File: config.mk
export PLATFORM = ihp-sg13g2
export DESIGN_NAME = uart_tx_baud
export DESIGN_NICKNAME = d
export VERILOG_FILES = /design/src/rtl/uart_tx_pkg.sv /design/src/rtl/uart_tx_fifo.sv /design/src/rtl/uart_tx_baud.sv
export SDC_FILE = /design/constraint.sdc
export NUM_CORES = 1
export LEC_CHECK = 0
export ABC_CLOCK_PERIOD_IN_PS = 3400
export BUFFER_PORTS_ARGS = -buffer_cell sg13g2_buf_2
export CORE_MARGIN = 20
export CORE_UTILIZATION = 39
export CTS_CLUSTER_DIAMETER = 50
export CTS_CLUSTER_SIZE = 5
export DETAILED_ROUTE_END_ITERATION = 10
export PLACE_DENSITY = 0.68
export REMOVE_ABC_BUFFERS = 1
export SLEW_MARGIN = 15
export SYNTH_ARGS = -nofsm -noshare
export SYNTH_HDL_FRONTEND = slang
export SYNTH_SLANG_ARGS = --single-unit
File: constraint.sdc
create_clock -name CLK -period 3.4 [get_ports CLK]
set_input_delay 0.68 -clock CLK [delete_from_list [all_inputs] [get_ports CLK]]
set_output_delay 0.68 -clock CLK [all_outputs]
set_load 0.1 [all_outputs]
File: src/rtl/uart_tx_pkg.sv
// Shared definitions for the UART transmitter: FSM states and frame geometry.
// Latency: n/a (types and constants only).
// Backpressure: n/a.
package uart_tx_pkg;

    typedef enum logic [1:0] {
        ST_IDLE  = 2'd0,
        ST_START = 2'd1,
        ST_DATA  = 2'd2,
        ST_STOP  = 2'd3
    } tx_state_t;

    // BAUDTICK pulses per bit period unless overridden at instantiation.
    localparam int OVERSAMPLE_DFLT = 16;

    // One start bit, eight data bits, one stop bit.
    localparam int FRAME_BITS = 10;
    localparam int DATA_BITS  = FRAME_BITS - 2;

endpackage

File: src/rtl/uart_tx_fifo.sv
// Synchronous transmit FIFO with registered full/empty and first-word-fall-through read.
// Latency: a write is visible on rd_dat the cycle after it is accepted.
// Backpressure: wr_rdy = !full (registered); writes while full are dropped, never overwrite.
//
// Ports: core_clk/arst (async active-high), wr_dat/wr_vld/wr_rdy (push side),
//        rd_en (pop, ignored when empty), rd_dat (head entry), empty.
module uart_tx_fifo #(
    parameter int DEPTH = 4,
    parameter int WIDTH = 8
) (
    input  logic             core_clk,
    input  logic             arst,
    input  logic [WIDTH-1:0] wr_dat,
    input  logic             wr_vld,
    output logic             wr_rdy,
    input  logic             rd_en,
    output logic [WIDTH-1:0] rd_dat,
    output logic             empty
);
    localparam int AW = $clog2(DEPTH);

    logic [WIDTH-1:0] mem [DEPTH];
    // Extra MSB on each pointer separates full (MSBs differ) from empty (equal).
    logic [AW:0]      wptr, rptr, wptr_nxt, rptr_nxt;
    logic             full;
    logic             wr_en, rd_go;

    // Full status comes only from the register, so a same-cycle pop never
    // opens room for a write that arrives while full.
    assign wr_rdy   = !full;
    assign wr_en    = wr_vld && !full;
    assign rd_go    = rd_en && !empty;
    assign wptr_nxt = wr_en ? wptr + 1'b1 : wptr;
    assign rptr_nxt = rd_go ? rptr + 1'b1 : rptr;
    assign rd_dat   = mem[rptr[AW-1:0]];

    always_ff @(posedge core_clk or posedge arst) begin
        if (arst) begin
            wptr  <= '0;
            rptr  <= '0;
            full  <= 1'b0;
            empty <= 1'b1;
        end else begin
            wptr  <= wptr_nxt;
            rptr  <= rptr_nxt;
            empty <= (wptr_nxt == rptr_nxt);
            full  <= (wptr_nxt[AW] != rptr_nxt[AW]) &&
                     (wptr_nxt[AW-1:0] == rptr_nxt[AW-1:0]);
        end
    end

    always_ff @(posedge core_clk) begin
        if (wr_en) begin
            mem[wptr[AW-1:0]] <= wr_dat;
        end
    end

endmodule

File: src/rtl/uart_tx_baud.sv
// UART transmitter with programmable baud tick generator, 8N1 framing and a transmit FIFO.
// Latency: frame starts on the first BAUDTICK after a byte is queued; a frame is 10*OVERSAMPLE*BAUDDIV CLKs.
// Backpressure: WR_READY low while the FIFO is full; writes while full are dropped.
//
// Ports: CLK, RESET (async active-high), ENABLE (permit new frames), BAUDDIV (CLKs per tick),
//        WR_DATA/WR_VALID/WR_READY (byte push), TXD (serial out, idle high),
//        BAUDTICK (one-CLK pulse at OVERSAMPLE x baud), BUSY (frame in flight or bytes queued).
module uart_tx_baud
    import uart_tx_pkg::*;
#(
    parameter int FIFO_DEPTH = 4,
    parameter int OVERSAMPLE = OVERSAMPLE_DFLT
) (
    input  logic        CLK,
    input  logic        RESET,
    input  logic        ENABLE,
    input  logic [15:0] BAUDDIV,
    input  logic [7:0]  WR_DATA,
    input  logic        WR_VALID,
    output logic        WR_READY,
    output logic        TXD,
    output logic        BAUDTICK,
    output logic        BUSY
);
    localparam logic [3:0] TICK_LAST = 4'(OVERSAMPLE - 1);
    localparam logic [2:0] BIT_LAST  = 3'(DATA_BITS - 1);

    logic [15:0] baud_cnt;
    logic        div_ok;
    tx_state_t   state;
    logic [3:0]  tick_cnt;
    logic [2:0]  bit_cnt;
    logic [7:0]  shift_dat;
    logic [7:0]  fifo_dat;
    logic        fifo_empty;
    logic        pop;
    logic        bit_end;

    uart_tx_fifo #(
        .DEPTH (FIFO_DEPTH),
        .WIDTH (8)
    ) u_fifo (
        .core_clk (CLK),
        .arst     (RESET),
        .wr_dat   (WR_DATA),
        .wr_vld   (WR_VALID),
        .wr_rdy   (WR_READY),
        .rd_en    (pop),
        .rd_dat   (fifo_dat),
        .empty    (fifo_empty)
    );

    // Divisors below 2 stall the generator entirely, which also freezes any frame.
    assign div_ok  = (BAUDDIV >= 16'd2);
    assign pop     = BAUDTICK && (state == ST_IDLE) && ENABLE && !fifo_empty;
    assign bit_end = (tick_cnt == TICK_LAST);
    assign BUSY    = (state != ST_IDLE) || !fifo_empty;

    // BAUDDIV is sampled only at reload, so a change never stretches the current period.
    // After reset the counter sits at 0, so the first edge is a plain reload.
    always_ff @(posedge CLK or posedge RESET) begin
        if (RESET) begin
            baud_cnt <= '0;
            BAUDTICK <= 1'b0;
        end else if (!div_ok) begin
            baud_cnt <= '0;
            BAUDTICK <= 1'b0;
        end else if (baud_cnt == 16'd0) begin
            baud_cnt <= BAUDDIV - 16'd1;
            BAUDTICK <= 1'b0;
        end else begin
            baud_cnt <= baud_cnt - 16'd1;
            BAUDTICK <= (baud_cnt == 16'd1);
        end
    end

    // Framing FSM, advanced only on BAUDTICK; TXD is registered and always
    // shows the level of the bit currently being timed.
    always_ff @(posedge CLK or posedge RESET) begin
        if (RESET) begin
            state     <= ST_IDLE;
            tick_cnt  <= '0;
            bit_cnt   <= '0;
            shift_dat <= '0;
            TXD       <= 1'b1;
        end else if (BAUDTICK) begin
            case (state)
                ST_IDLE: begin
                    TXD <= 1'b1;
                    if (pop) begin
                        shift_dat <= fifo_dat;
                        tick_cnt  <= '0;
                        bit_cnt   <= '0;
                        TXD       <= 1'b0;
                        state     <= ST_START;
                    end
                end
                ST_START: begin
                    if (bit_end) begin
                        tick_cnt <= '0;
                        TXD      <= shift_dat[0];
                        state    <= ST_DATA;
                    end else begin
                        tick_cnt <= tick_cnt + 4'd1;
                    end
                end
                ST_DATA: begin
                    if (bit_end) begin
                        tick_cnt <= '0;
                        if (bit_cnt == BIT_LAST) begin
                            TXD   <= 1'b1;
                            state <= ST_STOP;
                        end else begin
                            // Next bit is shift_dat[1] because the shift lands on this same edge.
                            shift_dat <= {1'b0, shift_dat[7:1]};
                            bit_cnt   <= bit_cnt + 3'd1;
                            TXD       <= shift_dat[1];
                        end
                    end else begin
                        tick_cnt <= tick_cnt + 4'd1;
                    end
                end
                ST_STOP: begin
                    if (bit_end) begin
                        tick_cnt <= '0;
                        TXD      <= 1'b1;
                        state    <= ST_IDLE;
                    end else begin
                        tick_cnt <= tick_cnt + 4'd1;
                    end
                end
                default: begin
                    TXD   <= 1'b1;
                    state <= ST_IDLE;
                end
            endcase
        end
    end

endmodule

==> reports/qor.yml, run 1 <==
largest_net_degree_at_the_start_of_global_routing: 17
detailedPlacementHpwl_um: 7570
worst_ep_arrival_time_ns: 1.10
detailed_routed_wire_length_on_metal3_um: 4440
fanout_violations: 1
postCtsSetupRepairBufs: 0
ctsRootBufferMaster: "buf_4"
via_count: 2564
grt_usage_pct: 4.97
tritoncts_num_sinks: 75
cp-end-kind: "primary output"
top_level_ports: 32
antenna_found_initial: 0
whs_path_depth: 1
antennaDiodeCount: 0
report.final.hold_viol_count: 0
initial_utilization_pct: 40.1
setup-violations-final: 0
port-buffer-count: 31
final.setup.tns_ns: 0
failed_checks: "fanout limit"
via_count_of_the_first_global_routing_pass: 2694
final_max_slew_viol_count: 0
max_cap_viol_count: 0
detailedRoute.firstIterationViolations: 120
yosysTopAreaCell: "dfrbpq_1"
finish.utilization_pct: 45.4
critical_path.reg2reg.endpoint: "baud_cnt[7]$_DFF_PP0_"
synth_cell_type_count: 32
fin_hold_ws_ns: 0.301
cts-resized-gates: 0
worst-slew-pin-transition_ns: 0.489
start_kind: "flip-flop"
finalNonFillerCells: 409
stdcell_area_um2: 7670
metal4_length_um: 140
drt-vias-per-instance: 6.27
post_dp_cell_area_um2: 7250
worstHoldEndpoint: "u_fifo.wptr[2]$_DFF_PP0_"
setup_repair_after_global_routing_missed_its_margin: "no"
synth_compound_area_share_pct: 7.47
mappedNetlistArea_um2: 6780
timing.reg2reg.worst_path_depth: 7
design.core.area_um2: 16900
worst_r2r_startpoint: "baud_cnt[4]$_DFF_PP0_"
final_min_period_over_clock_period_pct: 52.4
worst-setup-path-type: "reg2out"
routed.top_layer: "Metal4"
nFillCells: 979
yosys-mux-area-fraction_pct: 16.8
power_leakage_nw: 621
grt-ovfl-total: 0
die_width_um: 172
worst_hold_startpoint: "u_fifo.wptr[2]$_DFF_PP0_"
grt_first_pass_wirelength_um: 16300
syn_inst: 323
synth.area.top_cells: "dfrbpq_1 (54%), mux2_1 (12%), mux4_1 (4.5%), a221oi_1 (3.0%), nand2_1 (2.6%)"
ant_nets: 0
die_height_um: 172
timing.reg2reg.setup_slack_ns: 1.69
worstPathMaxFanout: 7
detailed_routing_wirelength_on_metal2_um: 5480
tapCellCount: 0
ctsLongestPathBuffers: 2
clk_latency_ns: 0.33
total_die_area_um2: 29500
tritoncts: "built"
areaGrowthSynthToFinish_pct: 13.1
finalWeightedCongestion: 0.469
most-common-layout-cells: "dfrbpq_1 (75), mux2_1 (46), tiehi (32), buf_2 (31), nand2_1 (24)"
nets: 434
syn_warnings: 1
irDropWorstVdd_mv: 1.60
syn_avg_cell_area_um2: 21.0
result_of_the_run: "complete, but fails checks"
floorplan.rows: 34
crit_required_ns: 2.72
sequential_area_share_after_synthesis_pct: 54.2
cts.hold.buffers_added: 0
finalCriticalPeriod_ns: 1.78
synthSimpleGateAreaFrac_pct: 14.4
cts.htree.levels: 4
yosys_register_bits: 75
clk_transition_reported_paths_ns: 0.03
holdCritPathClass: "reg2reg"
pwr_density_cell_nw_per_um2: 338
dominant_combinational_cell_family_by_area_after_synthesis: "multiplexers"
cts-buffers-inserted: 17
postRouteWirelength_um: 10100
drive_above_1_share_pct: 13.4
worst_clock_skew_ns: 0.00379
drt_pre_antenna_iters: 4
xor_and_xnor_fraction_of_the_mapped_netlist_area_pct: 4.28
yosysTopAreaCellShare_pct: 54.2
fmaxAchievable_mhz: 562
dpl.cell_count: 387
maxSlewHeadroom_pct: 80.5
wl_per_cell_um: 24.6
drc: 0
layout.cells.most_common: "dfrbpq_1"
-- Yosys cell counts --
cell and count:
a22oi_1 1, nor3_1 8, a21oi_2 2, nor2b_1 9, dfrbpq_1 75, nor4_1 4, and3_1 3, buf_8 2
and4_1 1, nand4_1 3, o21ai_1 18, or2_2 1, mux2_1 46, xnor2_1 10, and2_1 9, or2_1 10
xor2_1 10, mux4_1 8, nand2b_1 6, nor2_1 12, nand2_1 24, tiehi 1, nand3b_1 1, a221oi_1 14
nand3_1 11, buf_1 8, nor4_2 3, buf_4 2, a21oi_1 11, inv_1 8, buf_2 1, nor3_2 1
-- routing by layer --
metal | up-vias | GRT usage (%)
Metal1 | 1370 | -
Metal2 | 1138 | 12.7
Metal3 | 56 | 7.73
Metal4 | 0 | 0
Metal5 | - | 0
-- state kept, by name, indices dropped and copies added (netlist names) --
signal	cells
u_fifo.mem	32
baud_cnt	16
shift_dat	8
tick_cnt	4
bit_cnt	3
u_fifo.rptr	3
u_fifo.wptr	3
state	2
BAUDTICK	1
TXD	1
u_fifo.empty	1
u_fifo.full	1
-- power breakdown --
| part | internal, W | total, W | switching [W] |
|---|---|---|---|
| combinational | 0.000247 | 0.000397 | 0.000150 |
| clock | 0.000358 | 0.000586 | 0.000227 |
| sequential | 0.00151 | 0.00161 | 0.0000964 |
| total | 0.00212 | 0.00259 | 0.000474 |
-- how the worst max path moves through the flow --
stage | startpoint | end | slack, ns | depth (start not counted)
after floorplan | WR_VALID | u_fifo.empty$_DFF_PP1_ | 1.71 | 6
after global placement | WR_VALID | u_fifo.mem[1][4]$_DFFE_PP_ | 1.48 | 5
after detailed placement | WR_VALID | u_fifo.mem[1][5]$_DFFE_PP_ | 1.43 | 5
after CTS | state[0]$_DFFE_PP0P_ | BUSY | 1.60 | 3
after global routing | baud_cnt[4]$_DFF_PP0_ | baud_cnt[7]$_DFF_PP0_ | 1.50 | 7
final | state[0]$_DFFE_PP0P_ | BUSY | 1.62 | 3
-- cells by family after synthesis --
family,count (synthesis)
flip-flops,75
AO/OA/AOI/OAI,46
multiplexers,54
XOR/XNOR,20
AND/OR/NAND/NOR,106
buffers and inverters,21
other,1
-- area by class of cell --
class | instances | area, µm² | share of cell area [%]
tie cells | 32 | 232 | 3.03
clock inverters | 5 | 27.2 | 0.355
flip-flops and latches | 75 | 3670 | 47.9
clock buffers | 17 | 392 | 5.11
repair buffers | 46 | 390 | 5.09
inverters | 8 | 43.5 | 0.568
multi-input cells | 226 | 2910 | 38.0
-- per-stage QoR --
step	setup WS, ns	total power [W]
after global routing	1.50	0.00270
after floorplan	1.71	0.00191
after global placement	1.48	0.00201
final	1.62	0.00259
after CTS	1.60	0.00262
after detailed placement	1.43	0.00202
-- critical path, stage by stage (launching register included) --
cell      delay, ns
dfrbpq_1       0.22
nor2_1         0.23
nand2b_1       0.11
buf_2          0.21
(Power assumes the default switching activity.)
==> run 2: changes to the inputs <==
--- a/config.mk
+++ b/config.mk
@@ -5,7 +5,7 @@
 export SDC_FILE = /design/constraint.sdc
 export NUM_CORES = 1
 export LEC_CHECK = 0
-export ABC_CLOCK_PERIOD_IN_PS = 3400
+export ABC_CLOCK_PERIOD_IN_PS = 1800
 export BUFFER_PORTS_ARGS = -buffer_cell sg13g2_buf_2
 export CORE_MARGIN = 20
 export CORE_UTILIZATION = 39
==> constraint.sdc (replaced) <==
create_clock -name CLK -period 1.8 [get_ports CLK]
set_input_delay 0.36 -clock CLK [delete_from_list [all_inputs] [get_ports CLK]]
set_output_delay 0.36 -clock CLK [all_outputs]
set_load 0.1 [all_outputs]
==> reports/qor.yml, run 2 (same netlist as run 1, synthesis figures left out) <==
final_min_period_over_clock_period_pct: 82.6
postRouteWirelength_um: 10400  # +3.0%
worst-slew-pin-transition_ns: 0.269  # -0.220 ns
worstPathMaxFanout: 8  # +1
p_int_w: 0.00400  # +89%
ant_nets: 0  # unchanged
start_kind: "flip-flop"
crit_buf_inv: 1  # unchanged
nets: 440  # +1.4%
largest_net_degree_at_the_start_of_global_routing: 17  # unchanged
antennaDiodeCount: 0  # unchanged
design.core.area_um2: 16900  # unchanged
ctsRootBufferMaster: "buf_4"
irDropWorstVdd_mv: 6.02  # +280%
crit_path_max_incr_delay_ns: 0.23  # about the same
ctsLongestPathBuffers: 2  # unchanged
top_level_ports: 32  # unchanged
initial_utilization_pct: 40.1  # unchanged
finalWeightedCongestion: 0.469  # about the same
worst_ep_arrival_time_ns: 1.68  # +0.58 ns
nFillCells: 980  # +0.10%
maxSlewHeadroom_pct: 89.3  # +8.8 points
grt-ovfl-total: 0  # unchanged
switching_power_as_a_share_of_total_power_pct: 18.5  # +0.17 points
worst-setup-path-type: "reg2reg"
holdCritPathClass: "in2reg"
cp-end-kind: "flip-flop"
floorplan.rows: 34  # unchanged
detailedPlacementHpwl_um: 7800  # +3.0%
power_leakage_nw: 617  # -0.60%
fanout_violations: 1  # unchanged
total_die_area_um2: 29500  # unchanged
cts-buffers-inserted: 17  # unchanged
setup_repair_after_global_routing_missed_its_margin: "no"
drive_above_1_share_pct: 14.2  # +0.77 points
port-buffer-count: 31  # unchanged
worst_clock_skew_ns: 0.00627  # +0.00249 ns
antenna_found_initial: 0  # unchanged
die_height_um: 172  # unchanged
postCtsSetupRepairBufs: 0  # unchanged
result_of_the_run: "complete, but fails checks"
report.final.hold_viol_count: 0  # unchanged
tritoncts_num_sinks: 75  # unchanged
die_width_um: 172  # unchanged
areaGrowthSynthToFinish_pct: 13.9
critical_path.slowest_cell: "nand4_1"
via_count: 2575  # +0.43%
metal4_length_um: 31  # -78%
fmaxAchievable_mhz: 672
power.combinational.fraction_pct: 15.6  # +0.3 points
dp_worst_setup_slack_ns: 0.216  # -1.22 ns
final_max_slew_viol_count: 0  # unchanged
cts.hold.buffers_added: 0  # unchanged
crit_path_frequent_cell: "nor4_2"
crit_chain: "nor4_2 -> nand4_1 -> nor4_2 -> and2_1 -> buf_2 -> a221oi_1"
max_cap_viol_count: 0  # unchanged
drt-vias-per-instance: 6.20  # -1.0%
tapCellCount: 0  # unchanged
power.sequential.fraction_pct: 61.8  # -0.3 points
detailed_routing_wirelength_on_metal2_um: 5890  # +7.4%
cts.htree.levels: 4  # unchanged
crit_required_ns: 1.99  # -0.73 ns
tritoncts: "built"
drc: 0  # unchanged
layout.cells.most_common: "dfrbpq_1"
clock_power_share_pct: 22.6  # about the same
drt_pre_antenna_iters: 4  # unchanged
post_dp_cell_area_um2: 7300  # +0.70%
p_switching_w: 0.000907  # +91%
crit_family: "simple AND/OR/NAND/NOR gates"
via_count_of_the_first_global_routing_pass: 2724  # +1.1%
largest_reg_flops: 32  # unchanged
timing.final.ws_setup_ns: 0.313  # -1.31 ns
grt_usage_pct: 5.16  # +0.19 points
setup-violations-final: 0  # unchanged
grt_first_pass_wirelength_um: 17200  # +5.7%
wl_per_cell_um: 25.0  # +1.5%
finalCriticalPeriod_ns: 1.49
final.setup.tns_ns: 0  # unchanged
stdcell_area_um2: 7720  # +0.66%
pwr_density_cell_nw_per_um2: 636  # +88%
detailed_routed_wire_length_on_metal3_um: 4440  # +0.14%
clk_latency_ns: 0.33  # about the same
failed_checks: "fanout limit"
most-common-layout-cells: "dfrbpq_1 (75), mux2_1 (46), buf_2 (35), tiehi (32), nand2_1 (24)"
detailedRoute.firstIterationViolations: 67  # -44%
cts-resized-gates: 0  # unchanged
clk_transition_reported_paths_ns: 0.03  # about the same
## run 2: worst register-to-register path: stages, from the launching register on
cell and delay (ns):
dfrbpq_1 0.19, nor4_2 0.22, nand4_1 0.23, nor4_2 0.22, and2_1 0.23, buf_2 0.17
a221oi_1 0.10
## run 2: worst paths after layout
kind	slack, ns	startpoint	to	depth (start not counted)
max	0.31	baud_cnt[4]$_DFF_PP0_	baud_cnt[1]$_DFF_PP0_	6
min	0.21	BAUDDIV[0]	baud_cnt[0]$_DFF_PP0_	2
max reg2reg	0.31	baud_cnt[4]$_DFF_PP0_	baud_cnt[1]$_DFF_PP0_	6
min reg2reg	0.30	TXD$_DFFE_PP1P_	TXD$_DFFE_PP1P_	2
max in group asynchronous	0.99	RESET	baud_cnt[15]$_DFF_PP0_	4
min in group asynchronous	0.33	RESET	tick_cnt[2]$_DFFE_PP0P_	2
## run 2: metal layers
| metal | up-vias | part of all wire (%) | track usage [%] |
|---|---|---|---|
| Metal3 | 12 | 43 | 7.75 |
| Metal2 | 1175 | 57 | 13.6 |
| Metal1 | 1388 | - | - |
| Metal4 | 0 | 0.30 | 0 |
| Metal5 | - | 0 | 0 |
## run 2: power groups by stage
stage	Combinational [W]	Clock (W)	Sequential [W]
after floorplan	0.000618	0	0.00300
after global placement	0.000753	0	0.00304
after detailed placement	0.000764	0	0.00306
after CTS	0.000777	0.00114	0.00304
after global routing	0.000843	0.00121	0.00307
final	0.000766	0.00111	0.00303
## run 2: cell type report
type	instances	area, µm²	area share [%]
sequential	75	3670	47.6
clock inverter	5	27.2	0.352
timing repair buffer	52	441	5.71
clock buffer	17	392	5.08
inverter	8	43.5	0.564
tie	32	232	3.01
multi-input combinational	226	2910	37.7
## run 2: per-stage QoR
step	power [W]	std cells	hold slack (ns)	utilization, %
global placement	0.00380	393	0.283	43.2
global route	0.00512	415	0.188	45.7
CTS	0.00496	415	0.192	45.7
floorplan	0.00362	341	0.270	-
finish	0.00491	415	0.213	45.7
detailed placement	0.00383	393	0.298	43.2
